File: config.mk
export PLATFORM = asap7
export DESIGN_NAME = mup_resp_flat
export DESIGN_NICKNAME = d
export VERILOG_FILES = /design/src/rtl/mup_resp_if.sv /design/src/rtl/mup_resp.sv /design/src/flat_wrapper.sv
export SDC_FILE = /design/constraint.sdc
export NUM_CORES = 1
export LEC_CHECK = 0
export ABC_AREA = 1
export BUFFER_PORTS_ARGS = -buffer_cell BUFx4_ASAP7_75t_R
export CAP_MARGIN = 30
export CORE_AREA = 2 2 17.5 17.7
export CORNER = WC
export CTS_CLUSTER_DIAMETER = 20
export DETAILED_ROUTE_END_ITERATION = 8
export DIE_AREA = 0 0 19.5 19.7
export HOLD_SLACK_MARGIN = 2.0
export PLACE_DENSITY = 0.69
export SYNTH_ARGS = -nofsm -noshare
export SYNTH_HDL_FRONTEND = slang
export SYNTH_SLANG_ARGS = --single-unit
File: constraint.sdc
# times in ps, capacitances in fF
create_clock -name clk -period 1500 [get_ports clk]
set_input_delay 75 -clock clk [delete_from_list [all_inputs] [get_ports clk]]
set_output_delay 75 -clock clk [all_outputs]
set_load 1 [all_outputs]
File: src/rtl/mup_resp_if.sv
// Panel-side RS-485 responder signal bundle: serial line, transceiver direction,
// panel I/O words and status strobes. The responder uses the slave view.
interface mup_resp_if;
    logic        data_i;
    logic        data_o;
    logic        dir_485;
    logic [2:0]  my_addr;
    logic [15:0] but;
    logic [23:0] an_data;
    logic [15:0] led;
    logic        led_stb;
    logic        frame_err;
    logic        busy;

    modport slave (
        input  data_i, my_addr, but, an_data,
        output data_o, dir_485, led, led_stb, frame_err, busy
    );

    modport master (
        output data_i, my_addr, but, an_data,
        input  data_o, dir_485, led, led_stb, frame_err, busy
    );
endinterface

File: src/rtl/mup_resp.sv
// MUP poll responder: decodes a 4-byte 8N1 request addressed to this unit, latches
// the LED word and answers after a fixed turnaround with a 7-byte button/analog reply.
module mup_resp #(
    parameter int BIT_DIV   = 16,
    parameter int TURN_BITS = 2,
    parameter int GAP_BITS  = 12
) (
    input  logic      clk,
    input  logic      rst,
    input  logic      clk_en,
    mup_resp_if.slave bus
);
    localparam int HALF     = BIT_DIV / 2;
    localparam int GAP_LIM  = GAP_BITS * BIT_DIV + HALF;
    localparam int TURN_LIM = TURN_BITS * BIT_DIV;
    localparam int CNT_W    = $clog2(GAP_LIM + TURN_LIM + BIT_DIV + 1);
    localparam logic [4:0] REQ_HDR = 5'b10100;
    localparam logic [4:0] RSP_HDR = 5'b01010;

    typedef enum logic [2:0] {S_IDLE, S_RX, S_CHK, S_TURN, S_TX} state_e;

    state_e           state_q, state_d;
    logic             s1_q, s2_q, prev_q;
    logic [CNT_W-1:0] cnt_q, cnt_d;
    logic [3:0]       bit_q, bit_d;
    logic [2:0]       byte_q, byte_d;
    logic             gap_q, gap_d;
    logic [7:0]       sh_q, sh_d, b0_q, b0_d, b1_q, b1_d, b2_q, b2_d, b3_q, b3_d;
    logic [15:0]      led_q, led_d, but_q, but_d;
    logic [23:0]      an_q, an_d;
    logic             tx_q, tx_d, dir_q, dir_d, busy_q, busy_d;
    logic             stb_q, stb_d, err_q, err_d;
    logic             fall;
    logic [7:0]       rsp_csum, tx_byte;

    assign fall = prev_q & ~s2_q;

    assign rsp_csum = {RSP_HDR, bus.my_addr} ^ but_q[15:8] ^ but_q[7:0]
                    ^ an_q[23:16] ^ an_q[15:8] ^ an_q[7:0];

    always_comb begin
        case (byte_q)
            3'd0:    tx_byte = {RSP_HDR, bus.my_addr};
            3'd1:    tx_byte = but_q[15:8];
            3'd2:    tx_byte = but_q[7:0];
            3'd3:    tx_byte = an_q[23:16];
            3'd4:    tx_byte = an_q[15:8];
            3'd5:    tx_byte = an_q[7:0];
            default: tx_byte = rsp_csum;
        endcase
    end

    // NOTE: every next-state signal gets its hold value first so no path infers a latch.
    always_comb begin
        state_d = state_q;
        cnt_d   = cnt_q;
        bit_d   = bit_q;
        byte_d  = byte_q;
        gap_d   = gap_q;
        sh_d    = sh_q;
        b0_d    = b0_q;
        b1_d    = b1_q;
        b2_d    = b2_q;
        b3_d    = b3_q;
        led_d   = led_q;
        but_d   = but_q;
        an_d    = an_q;
        tx_d    = tx_q;
        dir_d   = dir_q;
        busy_d  = busy_q;
        stb_d   = 1'b0;
        err_d   = 1'b0;

        case (state_q)
            S_IDLE: begin
                if (fall) begin
                    state_d = S_RX;
                    cnt_d   = '0;
                    bit_d   = 4'd0;
                    byte_d  = 3'd0;
                    gap_d   = 1'b0;
                end
            end

            S_RX: begin
                cnt_d = cnt_q + 1'b1;
                if (gap_q) begin
                    if (fall) begin
                        gap_d = 1'b0;
                        bit_d = 4'd0;
                        cnt_d = '0;
                    end else if (cnt_q == CNT_W'(GAP_LIM)) begin
                        state_d = S_IDLE;
                    end
                end else if (bit_q == 4'd0) begin
                    if (cnt_q == CNT_W'(HALF - 1)) begin
                        cnt_d = '0;
                        bit_d = 4'd1;
                        if (s2_q) state_d = S_IDLE;
                    end
                end else if (cnt_q == CNT_W'(BIT_DIV - 1)) begin
                    cnt_d = '0;
                    if (bit_q != 4'd9) begin
                        sh_d  = {s2_q, sh_q[7:1]};
                        bit_d = bit_q + 4'd1;
                    end else if (!s2_q || (byte_q == 3'd0 && sh_q[7:3] != REQ_HDR)) begin
                        err_d   = 1'b1;
                        state_d = S_IDLE;
                    end else begin
                        gap_d  = 1'b1;
                        byte_d = byte_q + 3'd1;
                        case (byte_q)
                            3'd0:    b0_d = sh_q;
                            3'd1:    b1_d = sh_q;
                            3'd2:    b2_d = sh_q;
                            default: begin
                                b3_d    = sh_q;
                                gap_d   = 1'b0;
                                state_d = S_CHK;
                            end
                        endcase
                    end
                end
            end

            S_CHK: begin
                if ((b0_q ^ b1_q ^ b2_q) != b3_q) begin
                    err_d   = 1'b1;
                    state_d = S_IDLE;
                end else if (b0_q[2:0] != bus.my_addr) begin
                    state_d = S_IDLE;
                end else begin
                    led_d   = {b1_q, b2_q};
                    stb_d   = 1'b1;
                    but_d   = bus.but;
                    an_d    = bus.an_data;
                    busy_d  = 1'b1;
                    cnt_d   = '0;
                    state_d = S_TURN;
                end
            end

            S_TURN: begin
                cnt_d = cnt_q + 1'b1;
                if (cnt_q == CNT_W'(TURN_LIM - 1)) begin
                    state_d = S_TX;
                    dir_d   = 1'b1;
                    tx_d    = 1'b0;
                    cnt_d   = '0;
                    bit_d   = 4'd0;
                    byte_d  = 3'd0;
                end
            end

            S_TX: begin
                cnt_d = cnt_q + 1'b1;
                if (cnt_q == CNT_W'(BIT_DIV - 1)) begin
                    cnt_d = '0;
                    if (bit_q == 4'd9) begin
                        if (byte_q == 3'd6) begin
                            // Last stop bit done: release the bus and clear busy together.
                            state_d = S_IDLE;
                            dir_d   = 1'b0;
                            busy_d  = 1'b0;
                            tx_d    = 1'b1;
                        end else begin
                            byte_d = byte_q + 3'd1;
                            bit_d  = 4'd0;
                            tx_d   = 1'b0;
                        end
                    end else begin
                        bit_d = bit_q + 4'd1;
                        tx_d  = (bit_q == 4'd8) ? 1'b1 : tx_byte[bit_q[2:0]];
                    end
                end
            end

            default: state_d = S_IDLE;
        endcase
    end

    always_ff @(posedge clk or posedge rst) begin
        if (rst) begin
            state_q <= S_IDLE;
            s1_q    <= 1'b1;
            s2_q    <= 1'b1;
            prev_q  <= 1'b1;
            cnt_q   <= '0;
            bit_q   <= 4'd0;
            byte_q  <= 3'd0;
            gap_q   <= 1'b0;
            sh_q    <= 8'h00;
            b0_q    <= 8'h00;
            b1_q    <= 8'h00;
            b2_q    <= 8'h00;
            b3_q    <= 8'h00;
            led_q   <= 16'h0000;
            but_q   <= 16'h0000;
            an_q    <= 24'h000000;
            tx_q    <= 1'b1;
            dir_q   <= 1'b0;
            busy_q  <= 1'b0;
            stb_q   <= 1'b0;
            err_q   <= 1'b0;
        end else begin
            // Strobes last exactly one clk even when clk_en is sparse.
            stb_q <= clk_en & stb_d;
            err_q <= clk_en & err_d;
            if (clk_en) begin
                state_q <= state_d;
                s1_q    <= bus.data_i;
                s2_q    <= s1_q;
                prev_q  <= s2_q;
                cnt_q   <= cnt_d;
                bit_q   <= bit_d;
                byte_q  <= byte_d;
                gap_q   <= gap_d;
                sh_q    <= sh_d;
                b0_q    <= b0_d;
                b1_q    <= b1_d;
                b2_q    <= b2_d;
                b3_q    <= b3_d;
                led_q   <= led_d;
                but_q   <= but_d;
                an_q    <= an_d;
                tx_q    <= tx_d;
                dir_q   <= dir_d;
                busy_q  <= busy_d;
            end
        end
    end

    assign bus.data_o    = tx_q;
    assign bus.dir_485   = dir_q;
    assign bus.led       = led_q;
    assign bus.led_stb   = stb_q;
    assign bus.frame_err = err_q;
    assign bus.busy      = busy_q;
endmodule

File: src/flat_wrapper.sv
// flat-port wrapper written by rule: the top's interface ports become plain ports
module mup_resp_flat 
#(
    parameter int BIT_DIV   = 16,
    parameter int TURN_BITS = 2,
    parameter int GAP_BITS  = 12
)
  (clk, rst, clk_en, bus_data_i, bus_my_addr, bus_but, bus_an_data, bus_data_o, bus_dir_485, bus_led, bus_led_stb, bus_frame_err, bus_busy);
  mup_resp_if bus_i ();
  input  logic clk;
  input  logic rst;
  input  logic clk_en;
  input wire logic [$bits(bus_i.data_i)-1:0] bus_data_i;
  input wire logic [$bits(bus_i.my_addr)-1:0] bus_my_addr;
  input wire logic [$bits(bus_i.but)-1:0] bus_but;
  input wire logic [$bits(bus_i.an_data)-1:0] bus_an_data;
  output wire logic [$bits(bus_i.data_o)-1:0] bus_data_o;
  output wire logic [$bits(bus_i.dir_485)-1:0] bus_dir_485;
  output wire logic [$bits(bus_i.led)-1:0] bus_led;
  output wire logic [$bits(bus_i.led_stb)-1:0] bus_led_stb;
  output wire logic [$bits(bus_i.frame_err)-1:0] bus_frame_err;
  output wire logic [$bits(bus_i.busy)-1:0] bus_busy;
  assign bus_i.data_i = bus_data_i;
  assign bus_i.my_addr = bus_my_addr;
  assign bus_i.but = bus_but;
  assign bus_i.an_data = bus_an_data;
  assign bus_data_o = bus_i.data_o;
  assign bus_dir_485 = bus_i.dir_485;
  assign bus_led = bus_i.led;
  assign bus_led_stb = bus_i.led_stb;
  assign bus_frame_err = bus_i.frame_err;
  assign bus_busy = bus_i.busy;
  mup_resp #(.BIT_DIV(BIT_DIV), .TURN_BITS(TURN_BITS), .GAP_BITS(GAP_BITS)) u_core (.clk(clk), .rst(rst), .clk_en(clk_en), .bus(bus_i));
endmodule
==> run metrics, run 1 <==
outcome=completed; fraction of layout cells with a size suffix above 1=between 20% and 30%; Syn. warnings=1; main area contributors after synthesis=DFFASRHQNx1 40%, NAND2x1 12%, OAI21x1 11%; die area=about 380 um2; DRT iter0 DRCs=163; WP buf/inv=2; post-synthesis register bit count=around 120; slowest cell delay on critical path=143 ps; Avg Cell Area, Syn=0.139 um2; largest net degree at the start of global routing=70; floorplan core area=238 um2; PD cells=between 1500 and 2000 nW/um2; first-pass GRT wire length=about 3600 um; Die X=19.5 um; max-cap viol count=0; maximum VDD drop=968 uV; worst-path cell chain=XNOR2x2 > XOR2x2 > AND4x1 > AND2x4 > NAND2x2 > NOR2x2 > BUFx5 > BUFx2 > NAND2x1 > OAI21x1; xor/xnor share of the synthesized area=about 8.3%; initial core utilization=49.5%; CP max-delay cell=BUFx5; number of diodes=0; Crit Path Class=flop to flop; cts bufs inserted=17; htree depth=4; Worst Path Max Fanout=69; largest family of logic cells by synthesized area=simple AND/OR/NAND/NOR gates; top cell type's share of synthesized area=39.7%; cell accounting for the most synthesized area=DFFASRHQNx1; area of the mapped netlist=approximately 120 um2; number of global-route vias before repair=7303; Post-Route WL=2180 um; routability congestion estimate=0.547; Worst Slack Setup Final=697 ps; via count=7572; ys async rst share=100%; Multi-input gate area=60.7 um2; post-synthesis compound-gate area fraction=18.3%; Clock Latency Late Sink=126 ps; most common library cell in the layout ignoring fill and taps=NAND2x1; relative max-transition margin=19.2%; Worst EP arrival=889 ps; Hold Path Class=input port to asynchronous set/reset pin; Slew Limit Fails=0; pre-CTS setup slack=702 ps; All-Layer GR Usage=7.14%; M2 wire length=between 800 and 900 um; Slew @ Worst Pin=259 ps; Post-layout nets=1110; routed length on M4=118 um; clock root buffer master=BUFx4; crit end category=flop; HPWL after DPL=1690 um; final setup violation count=0; count of cell types in the netlist=39; Antenna Nets Post-Route=0; RSZ-0062 raised after global routing=no; Post-CTS Resized=0; Min Hold Slack=10.6 ps; fillers=1257; post-synthesis simple-gate area fraction=25.0%; DRC=0; leakage power=1540 nW; sequential share of the synthesized area=39.7%; critical path data required time=1586 ps; final hold violations=0; Buffers on Ports=67; maximum root-to-sink buffer count=2; clock sink count=123; CTS tree=built; Final Cycle Share=53.5%; wire length per cell=1.83 um; GR Overflow Total=0; total area of sequential cells=roughly 47 um2; commonest cells after routing, fill and taps aside=161 x NAND2x1, 124 x INVx1, 123 x DFFASRHQNx1, 123 x TIEHIx1, 115 x OAI21x1; M3 Routed Length=approximately 1200 um; Final Util=around 58%; die height=between 15 and 20 um; main flop type after synthesis=DFFASRHQNx1; Adder-Cell Fraction of Synth Area=0%; Vias/cell=6.36; clock skew=10.1 ps; cell family with most CP delay=buffers and inverters; Mapped Cells=about 850; # rows=57; clock-pin slew on the worst setup and hold paths=about 23 ps; CP Launch Type=flop; P&R area growth vs syn=18.2%; Post-Route Setup TNS=0 ps; Final min period=803 ps; TritonRoute pass-1 iters=4; Fmax=1250 MHz; Ports=68
-- synthesized netlist by cell type, drive strengths merged (15+ instances only) --
master / count
NAND2: 176
INV: 132
DFFASRHQN: 123
OAI21: 115
NOR2: 54
XOR2: 46
BUF: 36
AO21: 31
AOI21: 24
AND3: 18
AND2: 17
XNOR2: 15
-- cell families (layout without fill, tap and decap cells) --
group	Yosys count	after routing
flip-flops	123	123
AO/OA/AOI/OAI	191	191
buffers and inverters	168	277
AND/OR/NAND/NOR	301	301
other	1	123
XOR/XNOR	61	61
-- layer usage --
metal	vias to the layer above	track usage [%]	part of all wire, %
M6	0	0	0
M2	4239	15.6	38
M3	303	15.2	53
M4	69	1.58	5.4
M5	0	2.24	3.3
M1	2961	-	-
M7	-	0	0
-- stage by stage --
stage,cells,total power [mW],area (um2)
2_1_floorplan,967,0.153,123
3_3_place_gp,1116,0.163,129
3_5_place_dp,1116,0.164,129
4_1_cts,1188,0.248,139
5_1_grt,1190,0.256,139
6_report,1190,0.247,139
-- state kept, by name, indices dropped and copies added, names as in the netlist, 3 cells and up --
name,cells
u_core.b3_q,8
u_core.b0_q,8
u_core.but_q,16
u_core.b2_q,8
u_core.bit_q,4
u_core.an_q,24
u_core.byte_q,3
u_core.b1_q,8
u_core.sh_q,8
u_core.bus.led,16
u_core.state_q,3
u_core.cnt_q,8
-- timing repair --
item,in CTS,in global routing
hold endpoints to repair,40,3
setup buffers,0,0
hold buffers,40,2
endpoints found under the setup margin,0,0
-- report_power, final --
part | total, mW | switching (mW) | internal (mW)
clock network | 0.0829 | 0.0399 | 0.0429
registers | 0.0732 | 0.00780 | 0.0651
logic | 0.0905 | 0.0536 | 0.0358
-- final timing paths --
path	endpoint	startpoint	slack, ps	cells after the start
max in group asynchronous	u_core.bus.data_o	rst	1212	3
min	u_core.sh_q[4]	rst	11	2
max	u_core.but_q[6]	u_core.b0_q[0]	697	10
max reg2reg	u_core.but_q[6]	u_core.b0_q[0]	697	10
min reg2reg	u_core.but_q[0]	u_core.but_q[0]	82	1
min in group clk	u_core.an_q[21]	bus_an_data[21]	17	4
-- area by class of cell --
cell class / count / area share (%)
multi-input combinational: 553 / 43.7
tap: 114 / 2.39
inverter: 132 / 4.31
timing repair buffer: 113 / 7.40
tie: 123 / 3.87
sequential: 123 / 33.6
clock inverter: 15 / 2.32
clock buffer: 17 / 2.42
(Power assumes the default switching activity.)
==> run 2, diff against run 1 <==
clock period = 740 ps   (was 1500 ps; I/O delays follow)
==> run 2 against run 1 <==
  * Global-route usage grew 0.26 points
  * Non-clock buffer count grew 73
  * Power grew 100%
  * Largest cell class unchanged
==> run metrics, run 2 (synthesis gave the netlist of run 1 again) <==
Post-layout nets=1183 (+6.6%); DRT iter0 DRCs=174 (+6.7%); pre-CTS setup slack=145 ps (-557 ps); Layout Cells excl Fill=1263 (+6.1%); Pwr Total=0.505 mW (+100%); setup bufs post-CTS=0 (unchanged); die area=384 um2 (unchanged); Hold Path Class=input port to flop; Worst Slack Setup Final=114 ps (-583 ps); Post-Route WL=2300 um (+5.3%); PD cells=3500 nW/um2 (+97%); M2 wire length=860 um (+2.5%); Slew Limit Fails=0 (unchanged); final setup violation count=0 (unchanged); cts bufs inserted=17 (unchanged); crit end category=flop; maximum VDD drop=1580 uV (+63%); relative max-transition margin=33.7% (+15 points); Worst Path Max Fanout=41 (-41%); clock root buffer master=BUFx4; fillers=1266 (+0.72%); commonest cells after routing, fill and taps aside=161 x NAND2x1, 124 x INVx1, 123 x DFFASRHQNx1, 123 x TIEHIx1; M3 Routed Length=1220 um (+5.4%); max-cap viol count=0 (unchanged); Final Cycle Share=84.6% (+31 points); Top reg by flops=u_core.an_q; R2R Setup Slk=114 ps (-583 ps); Final min period=626 ps (-177 ps); fin area=144 um2 (+4.0%); first-pass GRT wire length=3720 um (+2.4%); number of flip-flops in the largest register=24 (unchanged); leakage power=1620 nW (+5.5%); Ports=68 (unchanged); Net Sw Power=0.208 mW (+110%); clock share of power=33.5% (about the same); Post-Route Setup TNS=0 ps (unchanged); routability congestion estimate=0.555 (+1.4%); critical path data required time=830 ps (-757 ps); worst flop-to-flop path startpoint=u_core.b0_q[1]; HPWL after DPL=1690 um (-0.32%); # rows=57 (unchanged); initial core utilization=49.5% (unchanged); clock skew=12.0 ps (+1.90 ps); Setup crit start=u_core.b0_q[1]; CTS tree=built; Min Hold Slack=8.24 ps (-2.33 ps); Worst EP arrival=716 ps (-173 ps); largest net degree at the start of global routing=67 (-4.3%); Final Util=60.8% (+2.3 points); Gate power share=37.2% (+0.5 points); hold_buf cts=93 (+130%); Critical Path Sink=u_core.but_q[8]; Die X=19.5 um (unchanged); All-Layer GR Usage=7.40% (+0.26 points); Placed Area=130 um2 (+0.20%); most common library cell in the layout ignoring fill and taps=NAND2x1; worst r2r path cells=10 (unchanged); number of global-route vias before repair=7416 (+1.5%); final hold violations=0 (unchanged); sequential power share=29.3% (-0.4 points); wire length per cell=1.82 um (-0.82%); CP Launch Type=flop; RSZ-0062 raised after global routing=no; htree depth=4 (unchanged); TritonRoute pass-1 iters=4 (unchanged); switching share of power=41.2% (+0.13 points); Placed Cells=1117 (+0.090%); Reg2Reg Capture Point=u_core.but_q[8]; via count=7851 (+3.7%); Crit Path Class=flop to flop; clock-pin slew on the worst setup and hold paths=28 ps (+4 ps); floorplan core area=238 um2 (unchanged); number of diodes=0 (unchanged); routed length on M4=141 um (+19%); Pint=0.295 mW (+110%); Vias/cell=6.22 (-2.3%); P&R area growth vs syn=22.9%; clock sink count=123 (unchanged); outcome=completed; die height=19.7 um (unchanged); Antenna Nets Post-Route=0 (unchanged); DRC=0 (unchanged); Slew @ Worst Pin=212 ps (-46.4 ps); fraction of layout cells with a size suffix above 1=29.7% (+4.8 points); Buffers on Ports=67 (unchanged); maximum root-to-sink buffer count=2 (unchanged); Post-CTS Resized=0 (unchanged); GR Overflow Total=0 (unchanged); Clock Latency Late Sink=128 ps (+3 ps); Fmax=1600 MHz (+28%)
==> run 2: changes by cell type in the layout (fill, tap and decap cells not counted) <==
cell and delta:
BUFx2 +71, BUFx6f +3, INVx5 +2, BUFx5 -1, CKINVDCx5p33 -1, CKINVDCx6p67 +1
INVx3 -1, INVx4 -1, INVx6 +1, INVx8 -1
==> run 2: area by class of cell <==
cell class                      count  area [um2]  area share [%]
Clock inverter                     15        3.25            2.25
Timing Repair Buffer              186        15.8            10.9
Sequential cell                   123        46.6            32.3
Inverter                          132        6.01            4.16
Tap cell                          114        3.32            2.30
Clock buffer                       17        3.37            2.33
Tie cell                          123        5.38            3.72
Multi-Input combinational cell    553        60.7            42.0
==> run 2: routing by layer <==
layer  track usage (%)  share of wire, %  vias up
M7                   0                 0        -
M6                   0                 0        0
M5                2.13               3.5        0
M4                1.80               6.1       68
M3                15.8                53      282
M2                16.1                37     4394
M1                   -                 -     3107
==> run 2: worst min path at each step <==
stage          slack, ps                  to                from  depth (start not counted)
2_1_floorplan         46     u_core.an_q[18]     bus_an_data[18]                          2
3_3_place_gp          82  u_core.bus.led[14]  u_core.bus.led[14]                          1
6_report               8     u_core.but_q[0]          bus_but[0]                          5
4_1_cts                2      u_core.an_q[4]      bus_an_data[4]                          5
5_1_grt                2      u_core.an_q[0]      bus_an_data[0]                          5
3_5_place_dp          82  u_core.bus.led[15]  u_core.bus.led[15]                          1
==> run 2: critical path: stages (launching register included) <==
cell	delay (ps)
DFFASRHQNx1	105
XNOR2x2	65
XOR2x2	50
AND4x1	51
AND2x4	40
NAND2x2	20
NOR2x2	75
BUFx6f	93
NAND2x1	24
BUFx2	36
OAI21x1	11
==> run 2: power groups by stage <==
| stage | Sequential [mW] | Combinational, mW | Clock (mW) |
|---|---|---|---|
| 3_5_place_dp | 0.151 | 0.180 | 0 |
| 5_1_grt | 0.149 | 0.197 | 0.177 |
| 6_report | 0.148 | 0.188 | 0.169 |
| 3_3_place_gp | 0.151 | 0.179 | 0 |
| 2_1_floorplan | 0.144 | 0.165 | 0 |
| 4_1_cts | 0.148 | 0.186 | 0.171 |
==> run 3, diff against run 2 <==
clock period = 640 ps   (was 740 ps; I/O delays follow)
==> run 3 against run 2 <==
  * Worst hold slack got worse by 0.55 ps
  * Final area increased by 1.3%
  * Utilization increased by 0.79 points
  * Critical path depth unchanged
==> run metrics, run 3 (synthesis gave the netlist of run 1 again) <==
most common library cell in the layout ignoring fill and taps=NAND2x1; routability congestion estimate=0.566 (+2.0%); setup bufs post-CTS=0 (unchanged); critical path data required time=726 ps (-104 ps); Post-layout nets=1206 (+1.9%); Placed Area=130 um2 (+0.72%); CTS tree=built; clock skew=9.93 ps (-2.11 ps); final hold violations=0 (unchanged); PD cells=4000 nW/um2 (+14%); Layout Cells excl Fill=1286 (+1.8%); Ports=68 (unchanged); Fmax=1740 MHz (+8.8%); Slew @ Worst Pin=230 ps (+17.5 ps); Buffers on Ports=67 (unchanged); GR Overflow Total=0 (unchanged); clock-pin slew on the worst setup and hold paths=25 ps (-3 ps); crit end category=flop; Die X=19.5 um (unchanged); clock sink count=123 (unchanged); Vias/cell=6.26 (+0.74%); P&R area growth vs syn=24.5%; Slew Limit Fails=0 (unchanged); Final min period=576 ps (-50.6 ps); fraction of layout cells with a size suffix above 1=31.1% (+1.4 points); htree depth=4 (unchanged); Clock Latency Late Sink=126 ps (-2 ps); Post-CTS Resized=0 (unchanged); DRT iter0 DRCs=138 (-21%); All-Layer GR Usage=7.57% (+0.17 points); first-pass GRT wire length=3830 um (+2.8%); Hold Path Class=input port to flop; number of flip-flops in the largest register=24 (unchanged); Antenna Nets Post-Route=0 (unchanged); floorplan core area=238 um2 (unchanged); Post-Route WL=2310 um (+0.65%); cts bufs inserted=17 (unchanged); Crit Path Class=flop to flop; RSZ-0062 raised after global routing=no; CP Launch Type=flop; fin area=146 um2 (+1.3%); outcome=completed; # rows=57 (unchanged); final setup violation count=0 (unchanged); Pwr Total=0.585 mW (+16%); max-cap viol count=0 (unchanged); Placed Cells=1129 (+1.1%); leakage power=1670 nW (+2.8%); wire length per cell=1.80 um (-1.1%); number of diodes=0 (unchanged); Worst Path Max Fanout=32 (-22%); Final Cycle Share=90.0% (+5.3 points); maximum root-to-sink buffer count=2 (unchanged); relative max-transition margin=28.2% (-5.5 points); maximum VDD drop=2090 uV (+33%); number of global-route vias before repair=7666 (+3.4%); via count=8053 (+2.6%); TritonRoute pass-1 iters=4 (unchanged); die area=384 um2 (unchanged); largest net degree at the start of global routing=61 (-9.0%); Top reg by flops=u_core.an_q; Worst EP arrival=661 ps (-55 ps); initial core utilization=49.5% (unchanged); clock root buffer master=BUFx4; Post-Route Setup TNS=0 ps (unchanged); HPWL after DPL=1740 um (+3.4%); DRC=0 (unchanged); commonest cells after routing, fill and taps aside=161 x NAND2x1, 136 x BUFx2, 124 x INVx1, 123 x DFFASRHQNx1, 123 x TIEHIx1; die height=19.7 um (unchanged)
==> run 3: layout make-up <==
| type | count | area, um2 |
|---|---|---|
| Fill cell | 1239 | 91.3 |
| Multi-Input combinational cell | 553 | 60.7 |
| Sequential cell | 123 | 46.6 |
| Timing Repair Buffer | 209 | 17.5 |
| Inverter | 132 | 6.01 |
| Tie cell | 123 | 5.38 |
| Clock inverter | 15 | 3.40 |
| Clock buffer | 17 | 3.37 |
| Tap cell | 114 | 3.32 |
==> run 3: per-stage QoR <==
stage	setup slack [ps]	utilization [%]	hold slack, ps
after global routing	48.7	61.6	3.35
after detailed placement	77.9	54.9	80.8
final	64.3	61.6	7.69
after CTS	69.5	61.2	2.16
after floorplan	148	-	40.7
after global placement	91.9	54.9	80.4
==> run 3: repair_timing <==
action                                  in CTS  in global routing
hold endpoints to repair                   101                 13
hold buffers                               112                 13
endpoints found under the setup margin       0                  0
==> run 3: report_power, final <==
part,switching [mW],internal [mW],leakage (nW)
clock,0.0946,0.101,101
combinational,0.129,0.0898,1260
sequential,0.0174,0.152,312
==> run 3: critical path, cell delays in order, from the launching register on <==
cell,delay (ps)
DFFASRHQNx1,104
XNOR2x2,64
XOR2x2,48
AND4x1,49
AND2x4,39
NAND2x2,20
NOR2x2,53
BUFx6f,74
NAND2x1,25
BUFx2,36
OAI21x1,11
==> run 3: worst paths after layout <==
path,cells past startpoint,from,to,slack (ps)
worst max-delay path,10,u_core.b0_q[1],u_core.an_q[22],64
worst min-delay path,5,bus_but[5],u_core.but_q[5],8
worst max register to register,10,u_core.b0_q[1],u_core.an_q[22],64
worst min register to register,1,u_core.but_q[8],u_core.but_q[8],81
max in group asynchronous,6,rst,u_core.but_q[9],392
min in group asynchronous,5,rst,u_core.bus.frame_err,28
==> run 3: routing by layer <==
metal / wire (um) / up-vias / global-route usage [%]
M7: 0 / - / 0
M6: 0 / 0 / 0
M5: 82 / 0 / 2.09
M4: 147 / 69 / 1.84
M3: 1200 / 320 / 16.0
M2: 881 / 4511 / 16.8
M1: - / 3153 / -
